**config.mk**
```make
export PLATFORM = ihp-sg13g2
export DESIGN_NAME = wave_capture_ctrl_flat
export DESIGN_NICKNAME = d
export VERILOG_FILES = /design/src/rtl/wave_capture_ctrl_if.sv /design/src/rtl/wave_capture_ctrl.sv /design/src/flat_wrapper.sv
export SDC_FILE = /design/constraint.sdc
export NUM_CORES = 1
export LEC_CHECK = 0
export BUFFER_PORTS_ARGS = -buffer_cell sg13g2_buf_2
export CAP_MARGIN = 15
export CORE_MARGIN = 20
export CORE_UTILIZATION = 60
export CTS_BUF_LIST = sg13g2_buf_8
export DETAILED_ROUTE_END_ITERATION = 6
export PLACE_DENSITY = 0.83
export SKIP_CTS_REPAIR_TIMING = 1
export SYNTH_ARGS = -nofsm -noshare
export SYNTH_HDL_FRONTEND = slang
export SYNTH_SLANG_ARGS = --single-unit
```
**constraint.sdc**
```tcl
create_clock -name clk_i -period 3 [get_ports clk_i]
set_clock_uncertainty 0.2 [all_clocks]
set_input_delay 0.15 -clock clk_i [delete_from_list [all_inputs] [get_ports clk_i]]
set_output_delay 0.15 -clock clk_i [all_outputs]
set_load 0.02 [all_outputs]
```
**src/rtl/wave_capture_ctrl_if.sv**
```systemverilog
// wave_capture_ctrl_if: command, FADC, SRAM and FT245 pin bundle for the waveform capture controller
// Ports (master = controller side):
//   in : cmd[7:0], cmd_vld, bank, len, wavex, dx_i, txe (active low)
//   out: adclk, adx, dx_o, dx_oe, cex (SRAM OE_N), cey (SRAM WE_N), wr, usb_do, usb_oe,
//        busy, done, stat[3:0], wfstat[7:0]
interface wave_capture_ctrl_if #(
    parameter int ADC_W     = 10,
    parameter int ADRS_W    = 20,
    parameter int SRAM_W    = 16,
    parameter int BANK_LOG2 = 2
);
    logic [7:0]           cmd;
    logic                 cmd_vld;
    logic [BANK_LOG2-1:0] bank;
    logic [ADRS_W-1:0]    len;
    logic [ADC_W-1:0]     wavex;
    logic                 adclk;
    logic [ADRS_W-1:0]    adx;
    logic [SRAM_W-1:0]    dx_o;
    logic [SRAM_W-1:0]    dx_i;
    logic                 dx_oe;
    logic                 cex;
    logic                 cey;
    logic                 txe;
    logic                 wr;
    logic [7:0]           usb_do;
    logic                 usb_oe;
    logic                 busy;
    logic                 done;
    logic [3:0]           stat;
    logic [7:0]           wfstat;
    modport master (
        input  cmd, cmd_vld, bank, len, wavex, dx_i, txe,
        output adclk, adx, dx_o, dx_oe, cex, cey, wr, usb_do, usb_oe, busy, done, stat, wfstat
    );
    modport slave (
        output cmd, cmd_vld, bank, len, wavex, dx_i, txe,
        input  adclk, adx, dx_o, dx_oe, cex, cey, wr, usb_do, usb_oe, busy, done, stat, wfstat
    );
endinterface

```
**src/rtl/wave_capture_ctrl.sv**
```systemverilog
// wave_capture_ctrl: FADC boxcar capture into banked SRAM, bank clear, and FT245 readout
// Ports:
//   clk_i  : system clock
//   rst_ni : asynchronous reset, active low
//   wc     : wave_capture_ctrl_if.master (command strobe, FADC data/clock, SRAM pins, FT245 pins, status)
module wave_capture_ctrl #(
    parameter int ADC_W     = 10,
    parameter int AVG_LOG2  = 3,
    parameter int DECIM     = 8192,
    parameter int ADRS_W    = 20,
    parameter int SRAM_W    = 16,
    parameter int BANK_LOG2 = 2,
    parameter int OFFSET    = 100
) (
    input logic                 clk_i,
    input logic                 rst_ni,
    wave_capture_ctrl_if.master wc
);
    localparam int NAVG  = 1 << AVG_LOG2;
    localparam int SUM_W = ADC_W + AVG_LOG2;
    localparam int PTR_W = ADRS_W - BANK_LOG2;
    localparam int CNT_W = ADRS_W + 1;
    localparam int TIM_W = $clog2(DECIM);
    localparam logic [CNT_W-1:0] BANK_N = CNT_W'(1) << PTR_W;

    // state encodings double as the LED status code
    typedef enum logic [3:0] {IDLE = 4'd0, CLR = 4'd1, CAP = 4'd3, RD = 4'd5} state_e;
    typedef enum logic [2:0] {R_ADR, R_LAT, R_WAIT, R_WRH, R_WRL} rph_e;

    logic [1:0]                 ph_q;
    logic [NAVG-1:0][ADC_W-1:0] hist_q;
    logic [SUM_W-1:0]           sum_q, sum_d;
    logic [ADC_W-1:0]           avg, store;
    logic [15:0]                rd16;

    state_e               state_q;
    rph_e                 rph_q;
    logic [1:0]           sub_q;
    logic                 hi_q;
    logic [2:0]           step_q;
    logic [TIM_W-1:0]     tim_q;
    logic [PTR_W-1:0]     ptr_q;
    logic [CNT_W-1:0]     cnt_q, n_q;
    logic [BANK_LOG2-1:0] bank_q;
    logic [SRAM_W-1:0]    rdat_q;
    logic [ADRS_W-1:0]    adx_q;
    logic [SRAM_W-1:0]    dx_q;
    logic                 dx_oe_q, cex_q, cey_q, wr_q, usb_oe_q, done_q;
    logic [7:0]           usb_do_q;

    // FADC sample is taken on the last phase of each ADCLK period; the oldest
    // history entry leaves the sum as the new one enters
    always_comb begin
        sum_d = (ph_q == 2'd3) ? sum_q + SUM_W'(wc.wavex) - SUM_W'(hist_q[NAVG-1]) : sum_q;
        avg   = sum_q[SUM_W-1:AVG_LOG2];
        store = (avg > ADC_W'(OFFSET)) ? avg - ADC_W'(OFFSET) : '0;
        rd16  = 16'(rdat_q);
    end

    always_ff @(posedge clk_i or negedge rst_ni) begin
        if (!rst_ni) begin
            ph_q   <= '0;
            sum_q  <= '0;
            hist_q <= '0;
        end else begin
            ph_q  <= ph_q + 2'd1;
            sum_q <= sum_d;
            if (ph_q == 2'd3)
                hist_q <= {hist_q[NAVG-2:0], wc.wavex};
        end
    end

    // sub_q walks the shared write cycle: 1=c0 (address/data up), 2=c1 (WE_N low), 3=c2 (WE_N high);
    // 0 means no write in flight (capture waiting for the decimation timer)
    always_ff @(posedge clk_i or negedge rst_ni) begin
        if (!rst_ni) begin
            state_q  <= IDLE;
            rph_q    <= R_ADR;
            sub_q    <= '0;
            hi_q     <= 1'b0;
            step_q   <= '0;
            tim_q    <= '0;
            ptr_q    <= '0;
            cnt_q    <= '0;
            n_q      <= '0;
            bank_q   <= '0;
            rdat_q   <= '0;
            adx_q    <= '0;
            dx_q     <= '0;
            dx_oe_q  <= 1'b0;
            cex_q    <= 1'b1;
            cey_q    <= 1'b1;
            wr_q     <= 1'b0;
            usb_do_q <= '0;
            usb_oe_q <= 1'b0;
            done_q   <= 1'b0;
        end else begin
            done_q <= 1'b0;
            if (wc.cmd_vld && wc.cmd == 8'd6) begin
                state_q  <= IDLE;
                sub_q    <= '0;
                cey_q    <= 1'b1;
                cex_q    <= 1'b1;
                dx_oe_q  <= 1'b0;
                wr_q     <= 1'b0;
                usb_oe_q <= 1'b0;
            end else begin
                case (state_q)
                    IDLE: if (wc.cmd_vld) begin
                        bank_q <= wc.bank;
                        n_q    <= (wc.len == '0) ? BANK_N : CNT_W'(wc.len);
                        cnt_q  <= '0;
                        tim_q  <= '0;
                        case (wc.cmd)
                            8'd1: begin
                                state_q <= CLR;
                                adx_q   <= {wc.bank, ptr_q};
                                dx_q    <= '0;
                                dx_oe_q <= 1'b1;
                                sub_q   <= 2'd1;
                            end
                            8'd3: begin
                                state_q <= CAP;
                                sub_q   <= 2'd0;
                            end
                            8'd4: ptr_q <= '0;
                            8'd5: begin
                                state_q <= RD;
                                adx_q   <= {wc.bank, ptr_q};
                                cex_q   <= 1'b0;
                                rph_q   <= R_ADR;
                            end
                            default: ;
                        endcase
                    end
                    CLR, CAP: begin
                        if (state_q == CAP)
                            tim_q <= (tim_q == TIM_W'(DECIM - 1)) ? '0 : tim_q + 1'b1;
                        case (sub_q)
                            2'd0: if (state_q == CAP && tim_q == TIM_W'(DECIM - 1)) begin
                                adx_q   <= {bank_q, ptr_q};
                                dx_q    <= SRAM_W'(store);
                                dx_oe_q <= 1'b1;
                                sub_q   <= 2'd1;
                            end
                            2'd1: begin
                                cey_q <= 1'b0;
                                sub_q <= 2'd2;
                            end
                            2'd2: begin
                                cey_q <= 1'b1;
                                ptr_q <= ptr_q + 1'b1;
                                sub_q <= 2'd3;
                            end
                            default: if (cnt_q == n_q - 1'b1) begin
                                done_q  <= 1'b1;
                                state_q <= IDLE;
                                dx_oe_q <= 1'b0;
                                sub_q   <= 2'd0;
                            end else begin
                                cnt_q <= cnt_q + 1'b1;
                                // clear runs back to back; capture drops the bus until the next tick
                                if (state_q == CLR) begin
                                    adx_q <= {bank_q, ptr_q};
                                    sub_q <= 2'd1;
                                end else begin
                                    dx_oe_q <= 1'b0;
                                    sub_q   <= 2'd0;
                                end
                            end
                        endcase
                    end
                    RD: case (rph_q)
                        R_ADR: rph_q <= R_LAT;
                        R_LAT: begin
                            rdat_q <= wc.dx_i;
                            cex_q  <= 1'b1;
                            ptr_q  <= ptr_q + 1'b1;
                            hi_q   <= 1'b0;
                            rph_q  <= R_WAIT;
                        end
                        // TXE is only looked at here, so a byte already started never stalls
                        R_WAIT: if (!wc.txe) begin
                            usb_do_q <= hi_q ? rd16[15:8] : rd16[7:0];
                            usb_oe_q <= 1'b1;
                            wr_q     <= 1'b1;
                            step_q   <= '0;
                            rph_q    <= R_WRH;
                        end
                        R_WRH: begin
                            step_q <= step_q + 1'b1;
                            if (step_q == 3'd4) begin
                                wr_q   <= 1'b0;
                                step_q <= '0;
                                rph_q  <= R_WRL;
                            end
                        end
                        default: begin
                            step_q <= step_q + 1'b1;
                            if (step_q == 3'd5) begin
                                usb_oe_q <= 1'b0;
                                if (!hi_q) begin
                                    hi_q  <= 1'b1;
                                    rph_q <= R_WAIT;
                                end else if (cnt_q == n_q - 1'b1) begin
                                    done_q  <= 1'b1;
                                    state_q <= IDLE;
                                end else begin
                                    cnt_q <= cnt_q + 1'b1;
                                    adx_q <= {bank_q, ptr_q};
                                    cex_q <= 1'b0;
                                    rph_q <= R_ADR;
                                end
                            end
                        end
                    endcase
                    default: state_q <= IDLE;
                endcase
            end
        end
    end

    assign wc.adclk  = ph_q[1];
    assign wc.adx    = adx_q;
    assign wc.dx_o   = dx_q;
    assign wc.dx_oe  = dx_oe_q;
    assign wc.cex    = cex_q;
    assign wc.cey    = cey_q;
    assign wc.wr     = wr_q;
    assign wc.usb_do = usb_do_q;
    assign wc.usb_oe = usb_oe_q;
    assign wc.busy   = state_q != IDLE;
    assign wc.done   = done_q;
    assign wc.stat   = state_q;
    assign wc.wfstat = avg[ADC_W-1 -: 8];
endmodule

```
**src/flat_wrapper.sv**
```systemverilog
// flat-port wrapper written by rule: the top's interface ports become plain ports
module wave_capture_ctrl_flat 
#(
    parameter int ADC_W     = 10,
    parameter int AVG_LOG2  = 3,
    parameter int DECIM     = 8192,
    parameter int ADRS_W    = 20,
    parameter int SRAM_W    = 16,
    parameter int BANK_LOG2 = 2,
    parameter int OFFSET    = 100
)
  (clk_i, rst_ni, wc_cmd, wc_cmd_vld, wc_bank, wc_len, wc_wavex, wc_dx_i, wc_txe, wc_adclk, wc_adx, wc_dx_o, wc_dx_oe, wc_cex, wc_cey, wc_wr, wc_usb_do, wc_usb_oe, wc_busy, wc_done, wc_stat, wc_wfstat);
  wave_capture_ctrl_if #(.ADC_W(ADC_W), .ADRS_W(ADRS_W), .SRAM_W(SRAM_W), .BANK_LOG2(BANK_LOG2)) wc_i ();
  input logic clk_i;
  input logic rst_ni;
  input wire logic [$bits(wc_i.cmd)-1:0] wc_cmd;
  input wire logic [$bits(wc_i.cmd_vld)-1:0] wc_cmd_vld;
  input wire logic [$bits(wc_i.bank)-1:0] wc_bank;
  input wire logic [$bits(wc_i.len)-1:0] wc_len;
  input wire logic [$bits(wc_i.wavex)-1:0] wc_wavex;
  input wire logic [$bits(wc_i.dx_i)-1:0] wc_dx_i;
  input wire logic [$bits(wc_i.txe)-1:0] wc_txe;
  output wire logic [$bits(wc_i.adclk)-1:0] wc_adclk;
  output wire logic [$bits(wc_i.adx)-1:0] wc_adx;
  output wire logic [$bits(wc_i.dx_o)-1:0] wc_dx_o;
  output wire logic [$bits(wc_i.dx_oe)-1:0] wc_dx_oe;
  output wire logic [$bits(wc_i.cex)-1:0] wc_cex;
  output wire logic [$bits(wc_i.cey)-1:0] wc_cey;
  output wire logic [$bits(wc_i.wr)-1:0] wc_wr;
  output wire logic [$bits(wc_i.usb_do)-1:0] wc_usb_do;
  output wire logic [$bits(wc_i.usb_oe)-1:0] wc_usb_oe;
  output wire logic [$bits(wc_i.busy)-1:0] wc_busy;
  output wire logic [$bits(wc_i.done)-1:0] wc_done;
  output wire logic [$bits(wc_i.stat)-1:0] wc_stat;
  output wire logic [$bits(wc_i.wfstat)-1:0] wc_wfstat;
  assign wc_i.cmd = wc_cmd;
  assign wc_i.cmd_vld = wc_cmd_vld;
  assign wc_i.bank = wc_bank;
  assign wc_i.len = wc_len;
  assign wc_i.wavex = wc_wavex;
  assign wc_i.dx_i = wc_dx_i;
  assign wc_i.txe = wc_txe;
  assign wc_adclk = wc_i.adclk;
  assign wc_adx = wc_i.adx;
  assign wc_dx_o = wc_i.dx_o;
  assign wc_dx_oe = wc_i.dx_oe;
  assign wc_cex = wc_i.cex;
  assign wc_cey = wc_i.cey;
  assign wc_wr = wc_i.wr;
  assign wc_usb_do = wc_i.usb_do;
  assign wc_usb_oe = wc_i.usb_oe;
  assign wc_busy = wc_i.busy;
  assign wc_done = wc_i.done;
  assign wc_stat = wc_i.stat;
  assign wc_wfstat = wc_i.wfstat;
  wave_capture_ctrl #(.ADC_W(ADC_W), .AVG_LOG2(AVG_LOG2), .DECIM(DECIM), .ADRS_W(ADRS_W), .SRAM_W(SRAM_W), .BANK_LOG2(BANK_LOG2), .OFFSET(OFFSET)) u_core (.clk_i(clk_i), .rst_ni(rst_ni), .wc(wc_i));
endmodule
```
==> results of run 1 <==
-- through the flow --
| stage | hold WS (ns) | TNS (ns) | setup WS [ns] |
|---|---|---|---|
| 6_report | 0.0175 | 0 | 0.124 |
| 2_1_floorplan | 0.0456 | 0 | 0.327 |
| 3_3_place_gp | 0.0688 | 0 | 0.165 |
| 3_5_place_dp | 0.0750 | 0 | 0.0780 |
| 5_1_grt | 0.00532 | -0.00357 | -0.00357 |
| 4_1_cts | -0.160 | 0 | 0.0702 |
-- critical path, delay by kind of cell --
kind | cells | cell delay [ns]
AOI/OAI and AO/OA | 2 | 0.23
xor gates and xnor gates | 1 | 0.10
buffers and inverters | 4 | 0.76
muxes | 1 | 0.17
and+or+nand+nor | 10 | 1.39
-- synth_stat cells, drive strengths merged (12+ instances only) --
cell type / instances / area (sq um)
xnor2: 54 / 784
nand2b: 20 / 181
nand2: 104 / 755
nor4: 31 / 403
a21o: 19 / 241
inv: 45 / 245
a21oi: 55 / 504
nand3: 30 / 272
nor3: 34 / 316
nor2: 102 / 748
dfrbpq: 241 / 11800
nor2b: 23 / 209
xor2: 31 / 450
mux2: 152 / 2760
o21ai: 106 / 962
and2: 25 / 227
a22oi: 12 / 130
buf: 105 / 960
-- cell usage in the layout (no fill, tap or decap), drive strengths merged, types with 10 or more instances in the layout --
| master | instances |
|---|---|
| buf | 265 |
| dfrbpq | 241 |
| mux2 | 152 |
| o21ai | 106 |
| nand2 | 104 |
| nor2 | 102 |
| a21oi | 55 |
| xnor2 | 54 |
| dlygate4sd3 | 51 |
| inv | 47 |
| nor3 | 34 |
| xor2 | 31 |
| nor4 | 31 |
| nand3 | 30 |
| and2 | 25 |
| nor2b | 23 |
| nand2b | 20 |
| a21o | 19 |
| a22oi | 12 |
| nand3b | 10 |
-- cell type report --
type                       count  area, sq um  share of cell area
clock buffer                  41          967              0.0380
clock inverter                 2         23.6            0.000927
inverter                      45          245             0.00963
multi-input combinational    852         9650               0.379
sequential                   241        11800               0.464
tie                            7         50.8             0.00200
timing repair buffer         275         2700               0.106
-- power by group through the flow --
stage	combinational [mW]	clock, mW	sequential (mW)
2_1_floorplan	1.87	0	5.21
3_3_place_gp	2.26	0	5.30
3_5_place_dp	2.32	0	5.32
4_1_cts	2.34	1.83	5.28
5_1_grt	2.66	1.94	5.33
6_report	2.44	1.81	5.28
-- cells by family (layout without fill, tap and decap cells) --
logic type | after synthesis | count (layout) | synth area share
simple gates | 416 | 416 | 0.163
flops | 241 | 241 | 0.521
compound gates | 199 | 199 | 0.0856
mux | 152 | 152 | 0.122
buf+inv | 150 | 363 | 0.0532
xor+xnor | 85 | 85 | 0.0545
other cells | 1 | 7 | 0.000320
-- routing by layer --
metal   part of all wire  GRT usage  vias up
Metal3              0.41      0.137      194
Metal4             0.028   0.000641        0
Metal1                 -          -     4872
Metal5                 0          0        -
Metal2              0.56      0.234     4216
-- final timing paths --
| path | start | endpoint | slack [ns] | cells past startpoint |
|---|---|---|---|---|
| min reg2reg | u_core.wc.usb_do[1] | u_core.wc.usb_do[1] | 0.09 | 2 |
| min | wc_wavex[0] | u_core.sum_q[0] | 0.02 | 4 |
| max in group asynchronous | rst_ni | u_core.wc.usb_do[1] | 1.43 | 6 |
| max reg2reg | u_core.hist_q[73] | u_core.sum_q[12] | 0.16 | 17 |
| min in group asynchronous | rst_ni | u_core.hist_q[3] | 0.30 | 2 |
| max | wc_wavex[1] | u_core.sum_q[12] | 0.12 | 18 |
-- state kept, by name, summed over array words and instances, names as in the netlist, 13 cells and up --
| signal | count |
|---|---|
| u_core.hist_q | 80 |
| u_core.cnt_q | 21 |
| u_core.ptr_q | 18 |
| u_core.rd16 | 16 |
| u_core.wc.adx | 20 |
| u_core.n_q | 20 |
| u_core.sum_q | 13 |
| u_core.tim_q | 13 |
==> summary.txt, run 1 <==
Drt
  • Post-DR wirelength/cell: ~26 microns
  • Vias: between 9,000 and 10,000
  • Metal4 WL: 1080 microns
  • DRC violations left: 0
  • Initial DRC count: around 480
  • Metal2 wire length: 21,600 microns
  • Final wirelength: 38,600 microns
  • DRT Pass-1 Iters: 4
  • Metal3 routed WL: approximately 16,000 microns
  • Vias per cell: roughly 6.3
  • Routed Antenna Nets: 0

Timing
  • Final worst path period need: approximately 2.9 ns
  • Fmax: roughly 0.35 GHz
  • Final Hold Viols: 0
  • Pins over their fanout limit: 0
  • Final setup vio count: 0
  • Slew HR: 0.845
  • Final Cycle Share: 0.959
  • Max-slew violation count: 0
  • Worst Max-Slew Pin Slew: 0.387 ns

Global routing
  • Vias in the first global route: about 9,100
  • Largest net degree at the start of global routing: 9
  • Antenna violations before repair: 0
  • First-pass GRT wire length: 59,700 microns
  • GRT Util Overall: 0.0901
  • Overflow after GRT: 0

Setup path
  • Worst-path fanout max: 6
  • Crit-path cells: dlygate4sd3_1, buf_2, nor2b_1, and3_1, nor4_2, or2_1, nand3_1, nand3b_1, nand3_1, buf_1, nor4_1, nor4_2, nand2_1, o21ai_1, a221oi_1, buf_2, mux2_1, xnor2_1
  • WS Path Type: in2reg
  • Crit path required time: just under 3 ns
  • Endpoint type of the worst setup path: flip-flop
  • CP Data Arrival Time: approximately 2.8 ns
  • Slowest stage delay, CP: roughly 0.36 ns
  • Critical-path top delay cell: dlygate4sd3_1
  • Startpoint class of the critical path: primary input

Finish
  • Final cell count without fillers: approximately 1,500
  • Final instance area: between 20,000 and 30,000 sq um
  • # fillers: 1,586
  • Area growth syn-to-layout: 12.3%
  • Post-layout util: 0.694
  • ANT cells: 0
  • Share of cells above drive strength 1: 0.126
  • Nets: between 1,500 and 2,000

Logic synthesis
  • Netlist cell types: 38
  • Ys Warns: 1
  • Sequential area share after synthesis: 0.521
  • Main synth FF type: dfrbpq_1
  • Synthesized netlist cell count: roughly 1,200
  • Synthesis-stage register bit count: around 240
  • Syn avg cell area: roughly 18 sq um
  • Synthesized area: 22,600 sq um

Power
  • Combinational Power Share: 0.256
  • PD cells: ~370 nW/um^2
  • Cell Int Power: just over 7 mW
  • Sequential share of power: 0.554
  • Clock power share: 0.190
  • Leak Pwr: about 880 nW
  • Total Power: 9.53 mW
  • Switching share of power: 0.256
  • NetSw: ~2.4 mW
  • Peak supply drop: around 6200 uV

Place
  • Cells after DPL: 1,365
  • I/O Buffers: ~120
  • Final GP Congestion: 0.508
  • Post-DP HPWL: between 20,000 and 30,000 microns
  • Placed Area: about 24,000 sq um

Clocking
  • TritonCTS Buffers: 40
  • Clock-pin slew on the worst setup and hold paths: roughly 0.03 ns
  • Bufs on Longest Clock Path: 3
  • CTS tree: done
  • H-tree level count: 3
  • # clock sinks: between 200 and 250
  • Worst skew pair latency: 0.28 ns
  • Root buffer cell: buf_8

Die
  • Die Height: around 230 microns
  • Die area: 54,900 sq um
  • Core Region: roughly 37,000 sq um
  • Die Span X: about 230 microns
  • Row cnt: 50
  • Tap cells: 0
  • Initial Utilization: 0.618
  • Num ports: approximately 120

Job
  • Max Cap Viol: 0

Run status
  • Status: finished, final reports clean

Worst hold path
  • Worst min-delay path class: in2reg
(Power assumes the default switching activity.)
==> run 2, diff against run 1 <==
BUFFER_PORTS_ARGS = -buffer_cell sg13g2_buf_4   (was -buffer_cell sg13g2_buf_2)
==> run 2 against run 1 <==
Sequential share of layout area down 1.1 points. Sequential power about the same. Routed wire length up 0.72%. Hold slack better by 0.0087 ns. Highest routed layer is now Metal5. Global-route usage about the same.
==> summary.txt, run 2 (synthesized netlist as in run 1, its figures left out) <==
Timing
  • WHS: 0.0263 ns (+0.00872 ns)
  • Slew HR: 0.848 (+0.00204)
  • Pins over their fanout limit: 0 (unchanged)
  • Post-route setup TNS: 0 ns (unchanged)
  • Worst Max-Slew Pin Slew: 0.382 ns (-0.00511 ns)
  • Max-slew violation count: 0 (unchanged)
  • Final worst path period need: 2.89 ns (+0.0126 ns)
  • Final setup vio count: 0 (unchanged)
  • Final Hold Viols: 0 (unchanged)
  • Final Cycle Share: 0.963 (+0.00419)
  • Final worst slack: 0.112 ns (-0.0126 ns)
  • Fmax: 0.346 GHz (-0.44%)

Setup path
  • Startpoint class of the critical path: primary input
  • Endpoint type of the worst setup path: flip-flop
  • WS Path Type: in2reg
  • R2R depth: 15 (-2)
  • CP Data Arrival Time: 2.84 ns (+0.02 ns)
  • Crit path required time: 2.95 ns (about the same)
  • Worst-path fanout max: 6 (unchanged)

Global routing
  • GRT Util Overall: 0.0903 (+0.000211)
  • Vias in the first global route: 9,347 (+2.4%)
  • Largest net degree at the start of global routing: 9 (unchanged)
  • Overflow after GRT: 0 (unchanged)
  • First-pass GRT wire length: 60,400 microns (+1.1%)
  • Antenna violations before repair: 0 (unchanged)

Die
  • Num ports: 124 (unchanged)
  • Die Span X: 234 microns (unchanged)
  • Tap cells: 0 (unchanged)
  • Die Height: 234 microns (unchanged)
  • Initial Utilization: 0.618 (unchanged)
  • Core Region: 36,700 sq um (unchanged)
  • Row cnt: 50 (unchanged)
  • Die area: 54,900 sq um (unchanged)

Finish
  • Reg area: 11,800 sq um (unchanged)
  • Max reg flops: 80 (unchanged)
  • Most common cell after layout, fill and taps aside: dfrbpq_1
  • Final cell count without fillers: 1,465 (+0.14%)
  • Final instance area: 26,000 sq um (+2.4%)
  • Share of cells above drive strength 1: 0.123 (-0.00359)
  • Area growth syn-to-layout: 15.0%
  • # fillers: 1,581 (-0.32%)
  • Most frequent cells in the layout: dfrbpq_1, mux2_1, buf_4
  • ANT cells: 0 (unchanged)
  • Largest registers: u_core.hist_q (80), u_core.cnt_q (21)
  • Nets: 1,523 (+0.066%)
  • Post-layout util: 0.711 (+0.0167)
  • Top reg by flops: u_core.hist_q
  • Multi-input gate area: 9650 sq um (about the same)

Place
  • Cells after DPL: 1,369 (+0.29%)
  • Post-DP HPWL: 29,000 microns (about the same)
  • Final GP Congestion: 0.510 (+0.30%)
  • Worst slack, placed: 0.108 ns (+0.0302 ns)
  • I/O Buffers: 116 (unchanged)
  • Placed Area: 24,200 sq um (+2.8%)

Drt
  • Final wirelength: 38,900 microns (+0.72%)
  • Routed Antenna Nets: 0 (unchanged)
  • Vias per cell: 6.28 (-1.0%)
  • Post-DR wirelength/cell: 26.6 microns (+0.58%)
  • DRC violations left: 0 (unchanged)
  • Vias: 9,198 (-0.90%)
  • Initial DRC count: 486 (+1.5%)
  • DRT Pass-1 Iters: 5 (+1)

Power
  • PD cells: 369 nW/um^2 (-1.5%)
  • Leak Pwr: 856 nW (-3.2%)
  • Total Power: 9.61 mW (+0.86%)
  • Peak supply drop: 4400 uV (-29%)

Run status
  • Status: finished, final reports clean

Clocking
  • Clock-pin slew on the worst setup and hold paths: 0.03 ns (about the same)
  • H-tree level count: 3 (unchanged)
  • Worst skew pair latency: 0.28 ns (about the same)
  • # clock sinks: 241 (unchanged)
  • Bufs on Longest Clock Path: 3 (unchanged)
  • Root buffer cell: buf_8
  • TritonCTS Buffers: 40 (unchanged)
  • CTS tree: done

Job
  • Max Cap Viol: 0 (unchanged)

Worst hold path
  • Worst min-delay path class: in2async
run 2: cell types whose count changed in the layout (fill, tap and decap cells not counted):
| cell | delta |
|---|---|
| dlygate4sd3_1 | -1 |
| buf_4 | +117 |
| buf_2 | -122 |
| buf_1 | +8 |
| buf_8 | -1 |
| inv_4 | +1 |
| nand2_2 | +1 |
| inv_8 | -1 |
| nand2_1 | -1 |
| inv_1 | +1 |
run 2: final timing paths:
kind / slack [ns] / endpoint / startpoint
min in group clk_i: 0.03 / u_core.sum_q[1] / wc_wavex[0]
worst min register to register: 0.08 / u_core.ph_q[0] / u_core.ph_q[0]
worst max register to register: 0.12 / u_core.sum_q[11] / u_core.hist_q[70]
worst min-delay path: 0.03 / u_core.hist_q[24] / rst_ni
max in group asynchronous: 1.81 / u_core.ptr_q[8] / rst_ni
worst max-delay path: 0.11 / u_core.sum_q[11] / wc_wavex[1]
run 2: area by class of cell:
type	instances	area share
tie	7	0.00195
timing repair buffer	276	0.127
clock inverter	3	0.000836
sequential	241	0.453
multi-input combinational	852	0.370
clock buffer	41	0.0371
inverter	45	0.00940
run 2: report_power, final:
| group | internal, mW | total, mW | switching (mW) |
|---|---|---|---|
| clock | 1.01 | 1.81 | 0.796 |
| combinational | 1.18 | 2.52 | 1.34 |
| sequential | 4.96 | 5.28 | 0.323 |
run 2: metal layers:
layer	vias to the layer above	GRT usage	routed length (microns)	share of wire
Metal1	4860	-	-	-
Metal2	4162	0.235	22100	0.57
Metal3	174	0.137	16000	0.41
Metal4	2	0.000480	835	0.021
Metal5	-	0	33	0.00085
run 2: worst max-delay path, cell delays in order:
cell	delay, ns
dlygate4sd3_1	0.37
buf_4	0.09
nor2b_1	0.08
and3_1	0.10
nor4_2	0.20
or2_1	0.12
nand3_1	0.14
nand3b_1	0.08
nand3_1	0.20
buf_1	0.15
nor4_1	0.18
nor4_2	0.11
o21ai_1	0.11
o21ai_1	0.06
a221oi_1	0.33
mux2_1	0.25
xnor2_1	0.09
